## src/rtl/lfsr_rr_sched.sv

```systemverilog
// lfsr_rr_sched: LFSR random-value server with 2-way round-robin grant; `LFSR_LOCKUP_GUARD_EN enables zero lock-up handling
module lfsr_rr_sched #(
  parameter int WIDTH = 3,
  parameter logic [WIDTH-1:0] TAPS = 3'b110
) (
  input  logic             clk,
  input  logic             rst,
  input  logic             start,
  input  logic             stop,
  input  logic             seed_load,
  input  logic [WIDTH-1:0] seed,
  input  logic [1:0]       req,
  output logic [1:0]       gnt,
  output logic [WIDTH-1:0] Qout,
  output logic             rnd_vld,
  output logic             busy,
  output logic             wrap
);
  typedef enum logic {IDLE, RUN} state_t;
  state_t state;
  logic [WIDTH-1:0] q, shadow, nxt, seed_eff;
  logic last, fire, pick;
  assign nxt = {q[WIDTH-2:0], ^(q & TAPS)};
  assign fire = (state == RUN) && !stop && |req;
  // last holds the index granted most recently; a tie goes to the other one
  assign pick = &req ? ~last : req[1];
  assign busy = (state == RUN);
`ifdef LFSR_LOCKUP_GUARD_EN
  assign seed_eff = |seed ? seed : WIDTH'(1);
`else
  assign seed_eff = seed;
`endif
  always_ff @(posedge clk or posedge rst) begin
    if (rst) begin
      state   <= IDLE;
      q       <= WIDTH'(1);
      shadow  <= WIDTH'(1);
      gnt     <= '0;
      Qout    <= '0;
      rnd_vld <= 1'b0;
      wrap    <= 1'b0;
      last    <= 1'b1;
    end else begin
      gnt     <= fire ? (pick ? 2'b10 : 2'b01) : 2'b00;
      rnd_vld <= fire;
      wrap    <= fire && (nxt == shadow);
      if (fire) begin
        Qout <= q;
        last <= pick;
      end
      if (state == IDLE) begin
        state <= (start && !stop) ? RUN : IDLE;
        if (seed_load) begin
          q      <= seed_eff;
          shadow <= seed_eff;
        end
      end else begin
        if (stop) state <= IDLE;
`ifdef LFSR_LOCKUP_GUARD_EN
        if (q == '0) q <= WIDTH'(1);
        else if (fire) q <= nxt;
`else
        if (fire) q <= nxt;
`endif
      end
    end
  end
endmodule
```

## config.mk

```make
export PLATFORM = asap7
export DESIGN_NAME = lfsr_rr_sched
export DESIGN_NICKNAME = d
export VERILOG_FILES = /design/src/rtl/lfsr_rr_sched.sv
export SDC_FILE = /design/constraint.sdc
export NUM_CORES = 1
export LEC_CHECK = 0
export BUFFER_PORTS_ARGS = -buffer_cell BUFx2_ASAP7_75t_R
export CAP_MARGIN = 0
export CORE_MARGIN = 1
export CORE_UTILIZATION = 47
export CORNER = WC
export DETAILED_ROUTE_END_ITERATION = 7
export PLACE_DENSITY = 0.85
export SYNTH_ARGS = -nofsm -noshare
export SYNTH_HDL_FRONTEND = slang
export SYNTH_SLANG_ARGS = --single-unit
```

## constraint.sdc

```tcl
# times in ps, capacitances in fF
create_clock -name clk -period 300 [get_ports clk]
set_input_delay 75 -clock clk [delete_from_list [all_inputs] [get_ports clk]]
set_output_delay 75 -clock clk [all_outputs]
set_load 3 [all_outputs]
```

After elaboration in Yosys (flattened, before gate mapping):

Cells that the tools add are included.

* flip-flop bits (word level): 15
* input bits: 10
* output and inout bits: 8
* word-level logic and storage cells: 32

* equal/unequal tests: 2
* muxes and demuxes: 9
* bitwise logic cells: 2
* reductions and logical operators: 11

Operators by type and width (count)
* 3-bit 2-to-1 mux: 3
* 2-bit AND reduction: 3
* 1-bit logical AND: 4
* 1-bit 2-to-1 mux: 4
* 2-bit 2-to-1 mux: 2
* 3-bit equality test: 1
* 3-bit parity: 1
* 2-bit by 1-bit != test with 1-bit output, second input constant: 1
* 1-bit NOT: 2
* 2-bit nonzero test: 1
* 2-bit OR reduction: 1
* 1-bit zero test: 1

Depth between registers and ports, before layout:

Gate-level depths: netlist of run 1.

* word-level depth: 5
* mapped depth: 5
* depth with buffers taken out: 5

Worst setup path before layout of run 1:

Ideal clock, no wire load.

* path type: register to register
* start: register state, in the netlist busy
* end: register q[1]
* library setup time: 12.1 ps
* arrival: 306.5 ps
* required time: 287.9 ps
* setup slack: -18.6 ps
* stages on the path, launching flop included: 6
* buffers on the path: 0
* period minus slack after synthesis: 318.6 ps
* cell sequence: DFFASRHQNx1 -> NOR2x2 -> NAND2x2 -> INVx5 -> AO32x1 -> AO21x2

* cells in the longest elaborated chain, start to end: 4
* elaborated cells on any way between the ends: 6
* those cells by class: eq/ne: 1; mux: 1; reduce/logical: 4

Ends and longest elaborated chain
* start: declaration: RTL line 20 `state_t state;`
* start signal: assignment: RTL line 52 `state <= (start && !stop) ? RUN : IDLE;`
* 1-bit logical AND (2 in a row): RTL line 24 `assign fire = (state == RUN) && !stop && |req;`
* via fire: RTL line 22 `logic last, fire, pick;`
* 2-bit by 1-bit != test with 1-bit output (no source line)
* 2-bit AND reduction (no source line)
* end signal: assignment: RTL line 63 `if (fire) q <= nxt;`
* end: declaration: RTL line 21 `logic [WIDTH-1:0] q, shadow, nxt, seed_eff;`

The timed path passes the listed nets, and every way through them passes these cells.
A chain may end at the register's enable or synchronous reset.

Worst setup path after layout of run 1:

* start: register state, in the netlist busy
* end: output port busy

RTL lines
* end: declaration: RTL line 16 `output logic busy,`

No word-level cell between the ends.

==> results of run 1 <==
-- layout by cell type (no fill, tap or decap) --
master       synthesis  layout
AND2x2               1       1
AND3x1               2       2
AND4x1               1       1
AO21x1               4       4
AO21x2               1       1
AO222x2              1       1
AO32x1               1       1
AOI21x1              3       3
BUFx2                0      33
BUFx3                0       3
BUFx6f               0       3
DFFASRHQNx1         15      15
INVx1               15      14
INVx3                0       1
INVx5                1       1
NAND2x1              4       3
NAND2x2              1       2
NOR2x1               3       3
NOR2x2               1       1
OA21x2               7       7
OA222x2              1       1
OR2x2                1       1
TIEHIx1              1      15
XNOR2x2              4       4
-- per-stage QoR --
step	hold WS [ps]	util [%]	TNS [ps]
floorplan	81.4	-	-25.7
global placement	83.1	67.2	-6.54
detailed placement	85.9	67.2	-15.6
CTS	28.0	70.5	-25.4
global route	26.2	71.6	-63.9
finish	27.0	71.6	-32.9
-- cell type report --
type / count / area, um2 / share of cell area [%]
clock buffer: 4 / 0.292 / 1.91
inverter: 16 / 0.787 / 5.16
multi-input combinational: 36 / 4.04 / 26.5
sequential: 15 / 5.69 / 37.2
tap: 34 / 0.991 / 6.49
tie: 15 / 0.656 / 4.30
timing repair buffer: 35 / 2.81 / 18.4
-- critical path, stage by stage, from the launching register on --
cell	delay [ps]
DFFASRHQNx1	99
BUFx3	40
INVx3	13
BUFx6f	25
-- kinds of logic after synthesis --
group | Yosys count | share of synthesized area [%]
AO/OA/AOI/OAI | 18 | 18.9
buffers and inverters | 16 | 7.24
flip-flops | 15 | 54.3
AND/OR/NAND/NOR | 14 | 13.0
XOR/XNOR | 4 | 6.13
other | 1 | 0.418
-- sequential cells by signal (all words and copies together), names as in the netlist --
name     flops
Qout         3
q            3
shadow       3
gnt          2
busy         1
last         1
rnd_vld      1
wrap         1
-- layer usage --
metal	up-vias	GRT usage [%]	wire length [um]
M2	410	10.3	62
M5	0	2.99	10
M1	307	-	-
M6	0	0	0
M4	12	2.62	20
M7	-	0	0
M3	35	12.0	99
-- worst min path at each step --
| stage | slack, ps | to | depth (start not counted) | start |
|---|---|---|---|---|
| 2_1_floorplan | 81 | Qout[1]$_DFFE_PP0P_ | 1 | Qout[1]$_DFFE_PP0P_ |
| 3_3_place_gp | 83 | Qout[1]$_DFFE_PP0P_ | 1 | Qout[1]$_DFFE_PP0P_ |
| 3_5_place_dp | 86 | Qout[1]$_DFFE_PP0P_ | 1 | Qout[1]$_DFFE_PP0P_ |
| 4_1_cts | 28 | Qout[0]$_DFFE_PP0P_ | 2 | rst |
| 5_1_grt | 26 | wrap$_DFF_PP0_ | 2 | rst |
| 6_report | 27 | rnd_vld$_DFF_PP0_ | 2 | rst |
-- cells in the mapped netlist --
cell type | number | area share, %
TIEHIx1 | 1 | 0.42
OR2x2 | 1 | 0.84
AO21x2 | 1 | 0.97
NOR2x1 | 3 | 2.5
AO222x2 | 1 | 1.7
XNOR2x2 | 4 | 6.1
AOI21x1 | 3 | 3.3
NOR2x2 | 1 | 1.4
NAND2x2 | 1 | 1.4
NAND2x1 | 4 | 3.3
OA222x2 | 1 | 1.7
DFFASRHQNx1 | 15 | 54
OA21x2 | 7 | 6.8
AND4x1 | 1 | 0.97
AO32x1 | 1 | 1.1
INVx5 | 1 | 0.97
AND3x1 | 2 | 1.7
INVx1 | 15 | 6.3
AND2x2 | 1 | 0.84
AO21x1 | 4 | 3.3
-- power by group through the flow --
| stage | Clock, mW | Sequential, mW | Combinational (mW) |
|---|---|---|---|
| after global placement | 0 | 0.0509 | 0.0392 |
| after global routing | 0.0266 | 0.0499 | 0.0458 |
| final | 0.0245 | 0.0496 | 0.0440 |
| after CTS | 0.0249 | 0.0497 | 0.0424 |
| after floorplan | 0 | 0.0512 | 0.0280 |
| after detailed placement | 0 | 0.0511 | 0.0399 |
-- repair_timing --
action	CTS	global route
pin swaps	1	0
gates resized for setup	5	3
setup endpoints to repair	2	9
setup buffers	4	2
==> results.md, run 1 <==
* Clk_skew at 4.66 ps
* Syn. warnings at 1
* Reg2Reg Setup Slack at -11 ps
* Layout fillers at 124
* Max frequency at 3170 MHz
* Max_cap viols at 0
* Clk buf depth at 2
* Slew of the pin with the lowest slew margin at 110 ps
* CTS buffer count at 3
* Wire length per cell at 1.25 um
* Final Net Count at 132
* Mapped Area at 10.5 um2
* Worst R2R Path Depth at 6
* Die X at 6.72 um
* Critical path launch point type: register
* Tcrit/Tclk final at 105%
* P_sw at 0.0376 mW
* CP endpoint kind: output port
* Hold_buf cts at 0
* Leakage at 144 nW
* Reg power frac at 42.0%
* Final Worst Setup Slack at -15.3 ps
* Total number of vias at 764
* Clock-pin slew on the worst setup and hold paths at 40 ps
* CP Class: register to output port
* Outcome: finished with violations
* H-tree depth at 1
* RR Startpoint: busy$_DFF_PP0_
* Rows at 17
* Number of global-route vias before repair at 773
* Synth cell types at 20
* Peak fanout along the critical path at 2
* Peak supply drop at 0.00301 V
* Comb power frac at 37.2%
* Gr usage total at 5.69%
* Area growth, synth to finish at 45.8%
* Syn Inst Count at 68
* Yosys reg bits at 15
* Switching share of power at 31.8%
* Critical Path Source: busy$_DFF_PP0_
* DIE AREA at 45.1 um2
* Slew headroom at 65.5%
* PwrDens at 7740 nW/um2
* Final hold violations at 0
* Vias per cell at 4.93
* Layout cell share with drive strength beyond 1 at 49.6%
* Non-Filler Instances at 155
* Post-Layout Inst Area at 15.3 um2
* Syn_area_per_cell at 0.154 um2
* Int Pwr at 0.0804 mW
* Crit path DAT at 240 ps
* Worst path required time at 225 ps
* Hold Crit Class: input pin to asynchronous set/reset pin
* DRT antenna net count at 0
* Chip height at 6.72 um
* Reg2reg end: q[1]$_DFFE_PP0P_
* Routed WL at 193 um
* Post-route DRC at 0
* Core Footprint at 21.3 um2
* Seq/Total Area, Yosys at 54.3%
* Clock Power Share at 20.8%
* I/O Buffers at 17
* Pre-CTS setup slack at -6.51 ps
* Largest net degree at the start of global routing at 9
* # diodes at 0
* Initial Util at 49.1%
* Root buffer cell: BUFx2
* I/O Pins at 18
* GPL Wtd Cong at 0.497
* Gr ovfl total at 0
* CTS tree: done
* Failing checks: setup timing
* Worst-skew pair later-pin latency at 62 ps
* Global-route wire length before repair at 310 um
* Dpl hpwl at 151 um
* Final Critical Period at 315 ps
* Drt pass-1 iters at 3
* Post-placement cell count at 145
* Clock tree sinks at 15
* RSZ-0062 raised after global routing: yes
* Starting DRT DRC Count at 15
* Tot Pwr at 0.118 mW
* Placed inst area at 14.3 um2
* Finish-stage setup viols at 3
* Max Slew Vio Count at 0
* CP endpoint: busy
Note: power is estimated with default switching activity, not from simulation.
==> run 2: changes to the inputs <==
--- a/config.mk
+++ b/config.mk
@@ -12,6 +12,7 @@
 export CORNER = WC
 export DETAILED_ROUTE_END_ITERATION = 7
 export PLACE_DENSITY = 0.85
+export SETUP_SLACK_MARGIN = 2.0
 export SYNTH_ARGS = -nofsm -noshare
 export SYNTH_HDL_FRONTEND = slang
 export SYNTH_SLANG_ARGS = --single-unit
==> run 2 against run 1 <==
  * The run still ends with setup timing unresolved
  * Via count unchanged
  * Routed wire length unchanged
  * Worst hold slack unchanged
  * Register-to-register slack about the same
  * Critical path depth unchanged
  * Design area about the same
  * Clock skew unchanged
  * Sequential power about the same
  * Combinational power about the same
  * Critical path type unchanged
  * Critical endpoint unchanged
  * Highest routed layer unchanged
==> results.md, run 2 (same netlist as run 1, synthesis figures left out) <==
* Initial Util at 49.1% (unchanged)
* Drt pass-1 iters at 3 (unchanged)
* Layout cell share with drive strength beyond 1 at 49.6% (unchanged)
* Max Slew Vio Count at 0 (unchanged)
* Wire length per cell at 1.25 um (unchanged)
* Chip height at 6.72 um (unchanged)
* Max frequency at 3170 MHz (unchanged)
* # diodes at 0 (unchanged)
* Outcome: finished with violations
* Peak supply drop at 0.00307 V (+2.1%)
* Die X at 6.72 um (unchanged)
* Biggest regs: Qout: 3 flops, q: 3 flops, shadow: 3 flops
* Core Footprint at 21.3 um2 (unchanged)
* Post-route DRC at 0 (unchanged)
* Max_cap viols at 0 (unchanged)
* Final Worst Setup Slack at -15.3 ps (unchanged)
* Gr ovfl total at 0 (unchanged)
* Worst path required time at 225 ps (about the same)
* Routed length on M3 at 99 um (unchanged)
* Failing checks: setup timing
* Hold Crit Class: input pin to asynchronous set/reset pin
* Peak fanout along the critical path at 2 (unchanged)
* Global-route wire length before repair at 310 um (unchanged)
* Vias per cell at 4.93 (unchanged)
* Root buffer cell: BUFx2
* Worst-skew pair later-pin latency at 62 ps (about the same)
* Clock tree sinks at 15 (unchanged)
* GPL Wtd Cong at 0.497 (unchanged)
* Most common cell after layout, fill and taps aside: BUFx2
* Routed length on M4 at 20 um (unchanged)
* DIE AREA at 45.1 um2 (unchanged)
* Final hold violations at 0 (unchanged)
* Clk buf depth at 2 (unchanged)
* Hold_ws at 27.0 ps (unchanged)
* Core Util, Final at 71.7% (about the same)
* RSZ-0062 raised after global routing: yes
* Area growth, synth to finish at 46.0% (about the same)
* Slew headroom at 65.5% (unchanged)
* Final Net Count at 132 (unchanged)
* Hold_buf cts at 0 (unchanged)
* Routed WL at 193 um (unchanged)
* Largest net degree at the start of global routing at 9 (unchanged)
* CP endpoint kind: output port
* Crit path DAT at 240 ps (about the same)
* Most frequent cells in the layout: BUFx2 (32), DFFASRHQNx1 (15), TIEHIx1 (15)
* CTS tree: done
* H-tree depth at 1 (unchanged)
* CTS buffer count at 3 (unchanged)
* Rows at 17 (unchanged)
* Finish-stage setup viols at 3 (unchanged)
* Dpl hpwl at 151 um (unchanged)
* Critical path launch point type: register
* Gr usage total at 5.69% (unchanged)
* I/O Buffers at 17 (unchanged)
* Pre-CTS setup slack at -6.51 ps (unchanged)
* Tcrit/Tclk final at 105% (unchanged)
* Slew of the pin with the lowest slew margin at 110 ps (unchanged)
* Wire length on M2 at 62 um (unchanged)
* DRT antenna net count at 0 (unchanged)
* Final Critical Period at 315 ps (unchanged)
* CP Class: register to output port
* Clock-pin slew on the worst setup and hold paths at 40 ps (about the same)
* Starting DRT DRC Count at 15 (unchanged)
* Total number of vias at 764 (unchanged)
* Clk_skew at 4.66 ps (unchanged)
* Number of global-route vias before repair at 773 (unchanged)
* I/O Pins at 18 (unchanged)
* Leakage at 144 nW (+0.32%)
* PwrDens at 7760 nW/um2 (+0.16%)
-- run 2: cell types whose count changed in the layout (fill, tap and decap cells not counted) --
cell	change
BUFx3	+1
BUFx2	-1
-- run 2: timing repair --
action                                  4_1_cts  5_1_grt
pin swaps                                     1        0
endpoints found under the setup margin        2       11
resized for setup                             5        4
setup buffers                                 4        2
-- run 2: critical path, stage by stage (launching register included) --
cell,delay (ps)
DFFASRHQNx1,99
BUFx3,40
INVx3,13
BUFx6f,25
-- run 2: area by class of cell --
type / count / area [um2]
Inverter: 16 / 0.787
Sequential cell: 15 / 5.69
Clock buffer: 4 / 0.292
Tie cell: 15 / 0.656
Fill cell: 123 / 6.04
Tap cell: 34 / 0.991
Timing Repair Buffer: 35 / 2.83
Multi-Input combinational cell: 36 / 4.04
-- run 2: metrics by stage --
stage                     instance area, um2  setup TNS, ps  cells  total power, mW
after floorplan                         11.1          -25.7     82           0.0792
after global placement                  14.3          -6.54    145           0.0901
after detailed placement                14.3          -15.6    145           0.0909
after CTS                               15.0          -25.4    153            0.117
after global routing                    15.3          -63.9    155            0.123
final                                   15.3          -32.9    155            0.119
-- run 2: final timing paths --
check / start / depth (start not counted) / slack (ps) / to
setup / recovery: busy$_DFF_PP0_ / 3 / -15 / busy
hold / removal: rst / 2 / 27 / rnd_vld$_DFF_PP0_
setup reg to reg: busy$_DFF_PP0_ / 6 / -11 / q[1]$_DFFE_PP0P_
hold reg to reg: shadow[2]$_DFFE_PP0P_ / 2 / 107 / shadow[2]$_DFFE_PP0P_
max in group asynchronous: rst / 3 / 167 / Qout[2]$_DFFE_PP0P_
min in group clk: start / 2 / 42 / busy$_DFF_PP0_
-- run 2: where the power goes --
group	leakage, nW	switching, mW	internal (mW)	total, mW
registers	35.6	0.00396	0.0456	0.0496
logic	105	0.0197	0.0246	0.0443
clock network	3.77	0.0140	0.0105	0.0245
-- run 2: layer usage --
layer	global-route usage, %	part of all wire, %
M2	10.3	32
M3	12.0	51
M4	2.62	10
M5	2.99	5.2
M6	0	0
M7	0	0
==> run 3: changes to the inputs <==
==> constraint.sdc (replaced) <==
# times in ps, capacitances in fF
create_clock -name clk -period 300 [get_ports clk]
set_input_delay 45 -clock clk [delete_from_list [all_inputs] [get_ports clk]]
set_output_delay 45 -clock clk [all_outputs]
set_load 3 [all_outputs]
==> run 3 against run 2 <==
  * Clock power is 3% higher
  * Setup slack better by 1.4 ps
  * Die area stayed put
  * Design area is 0.48% lower
  * Total power is 1.2% lower
  * Clock skew is 0.13 ps higher
  * Register-to-register slack worse by 3 ps
  * Flip-flop and latch count stayed put
  * Sequential share of layout area is 0.18 points higher
  * Critical path depth is 3 higher
  * The run still ends with setup timing unresolved
  * Sequential power hardly changed
  * Worst hold slack worse by 18 ps
==> results.md, run 3 (same netlist as run 1, synthesis figures left out) <==
* Outcome: finished with violations
* Failing checks: setup timing
* Crit path DAT at 352 ps (+112 ps)
* GRT Max-Usage Layer: M3
* Vias per cell at 5.37 (+8.9%)
* Critical-path cell list: BUFx3 -> NOR2x2 -> NAND2x2 -> INVx5 -> AO32x1 -> AO21x2
* Reg power frac at 42.6% (+0.7 points)
* Finish-stage setup viols at 6 (+3)
* Clock Power Share at 21.5% (+0.8 points)
* Max frequency at 3190 MHz (+0.44%)
* Most frequent cells in the layout: BUFx2 (31), DFFASRHQNx1 (15), TIEHIx1 (15)
* Chip height at 6.72 um (unchanged)
* CTS buffer count at 3 (unchanged)
* Wire length per cell at 1.29 um (+3.3%)
* Routing usage on M3 at 13.1% (+1.1 points)
* Peak supply drop at 0.00340 V (+11%)
* Pre-CTS setup slack at 8.81 ps (+15.3 ps)
* Crit path max-delay family: flip-flops
* Final TNS setup at -45.4 ps (-12.5 ps)
* Post-route DRC at 0 (unchanged)
* Rows at 17 (unchanged)
* Slew of the pin with the lowest slew margin at 177 ps (+66.7 ps)
* Worst-skew pair later-pin latency at 64 ps (+2 ps)
* Grt M2 use at 11.0% (+0.75 points)
* I/O Buffers at 17 (unchanged)
* Critical path launch point type: register
* Most common cell after layout, fill and taps aside: BUFx2
* Clk_skew at 4.78 ps (+0.126 ps)
* Switching share of power at 32.3% (+0.54 points)
* Gr usage total at 6.05% (+0.36 points)
* CTS tree: done
* Hold_buf cts at 0 (unchanged)
* M4 usage at 2.72% (+0.097 points)
* Area growth, synth to finish at 45.3%
* Clk buf depth at 2 (unchanged)
* Worst path required time at 338 ps (+113 ps)
* Worst path max stage delay at 105 ps (+6 ps)
* Clock tree sinks at 15 (unchanged)
* Gr ovfl total at 0 (unchanged)
* CP Class: register to register
* DRT antenna net count at 0 (unchanged)
* Initial Util at 49.1% (unchanged)
* Peak fanout along the critical path at 6 (+4)
* Final Net Count at 131 (-0.76%)
* WP buf/inv at 2 (-1)
* Number of global-route vias before repair at 813 (+5.2%)
* Comb power frac at 35.9% (-1.5 points)
* Hold Crit Class: input pin to register
* Layout cell share with drive strength beyond 1 at 49.2% (-0.42 points)
* Core Footprint at 21.3 um2 (unchanged)
* Drt pass-1 iters at 3 (unchanged)
* Largest net degree at the start of global routing at 14 (+5)
* Max_cap viols at 0 (unchanged)
* Root buffer cell: BUFx2
* # diodes at 0 (unchanged)
* CP endpoint kind: register
* Global-route wire length before repair at 332 um (+7.1%)
* Hold_ws at 9.38 ps (-17.6 ps)
* Total number of vias at 827 (+8.2%)
* Tcrit/Tclk final at 105% (-0.46 points)
* Max Slew Vio Count at 0 (unchanged)
* Final Worst Setup Slack at -13.9 ps (+1.37 ps)
* Starting DRT DRC Count at 16 (+1)
* Die X at 6.72 um (unchanged)
* Slowest CP cell: DFFASRHQNx1
* RSZ-0062 raised after global routing: yes
* Clock-pin slew on the worst setup and hold paths at 41 ps (about the same)
* Leakage at 146 nW (+1.4%)
* I/O Pins at 18 (unchanged)
* Final hold violations at 0 (unchanged)
* H-tree depth at 1 (unchanged)
* Routed WL at 198 um (+2.6%)
* Int Pwr at 0.0792 mW (-2.0%)
* Biggest regs: Qout: 3 flops, q: 3 flops, shadow: 3 flops
* GPL Wtd Cong at 0.507 (+2.1%)
* Dpl hpwl at 149 um (-1.5%)
* Layout fillers at 114 (-7.3%)
* Final Critical Period at 314 ps (-1.37 ps)
* PwrDens at 7700 nW/um2 (-0.69%)
* P_sw at 0.0378 mW (+0.51%)
* DIE AREA at 45.1 um2 (unchanged)
* Slew headroom at 44.7% (-21 points)
==> run 3: cell types whose count changed in the layout (fill, tap and decap cells not counted), sizes merged <==
cell | before | now
BUF | 39 | 38
==> run 3: worst paths after layout <==
kind	start	to	slack, ps	cells past startpoint
max	busy$_DFF_PP0_	q[1]$_DFFE_PP0P_	-14	6
min	start	busy$_DFF_PP0_	9	2
max reg2reg	busy$_DFF_PP0_	q[1]$_DFFE_PP0P_	-14	6
min reg2reg	Qout[1]$_DFFE_PP0P_	Qout[1]$_DFFE_PP0P_	82	1
max in group asynchronous	rst	shadow[2]$_DFFE_PP0P_	171	3
min in group asynchronous	rst	gnt[1]$_DFF_PP0_	14	2
==> run 3: power groups by stage <==
stage | clock network, mW | logic (mW) | registers, mW
final | 0.0252 | 0.0421 | 0.0498
after global routing | 0.0265 | 0.0440 | 0.0502
after CTS | 0.0250 | 0.0410 | 0.0498
after detailed placement | 0 | 0.0390 | 0.0510
after global placement | 0 | 0.0385 | 0.0508
after floorplan | 0 | 0.0280 | 0.0512
==> run 3: layout make-up <==
type | instances | area (um2) | share of cell area [%]
inverters | 16 | 0.787 | 5.18
tie cells | 15 | 0.656 | 4.31
repair buffers | 34 | 2.76 | 18.1
multi-input cells | 36 | 4.04 | 26.6
well taps | 34 | 0.991 | 6.52
clock buffers | 4 | 0.292 | 1.92
flip-flops and latches | 15 | 5.69 | 37.4
==> run 3: metrics by stage <==
step                      util [%]  power, mW  area [um2]  std cells
after floorplan                  -     0.0792        11.1         82
after global placement        65.9     0.0893        14.0        142
after detailed placement      65.9     0.0900        14.0        142
after CTS                     69.9      0.116        14.9        152
after global routing          71.3      0.121        15.2        154
final                         71.3      0.117        15.2        154
==> run 3: metal layers <==
layer	wire length [um]	vias to the layer above	share of wire (%)
M6	0	0	0
M4	19	13	9.6
M3	102	54	52
M7	0	-	0
M1	-	305	-
M2	68	455	34
M5	7	0	3.5
==> run 3: timing repair <==
| item | 4_1_cts | 5_1_grt |
|---|---|---|
| setup buffers | 6 | 2 |
| pin swaps | 2 | 1 |
| gates resized for setup | 4 | 5 |
| endpoints found under the hold margin | 0 | 0 |
| setup endpoints to repair | 2 | 12 |
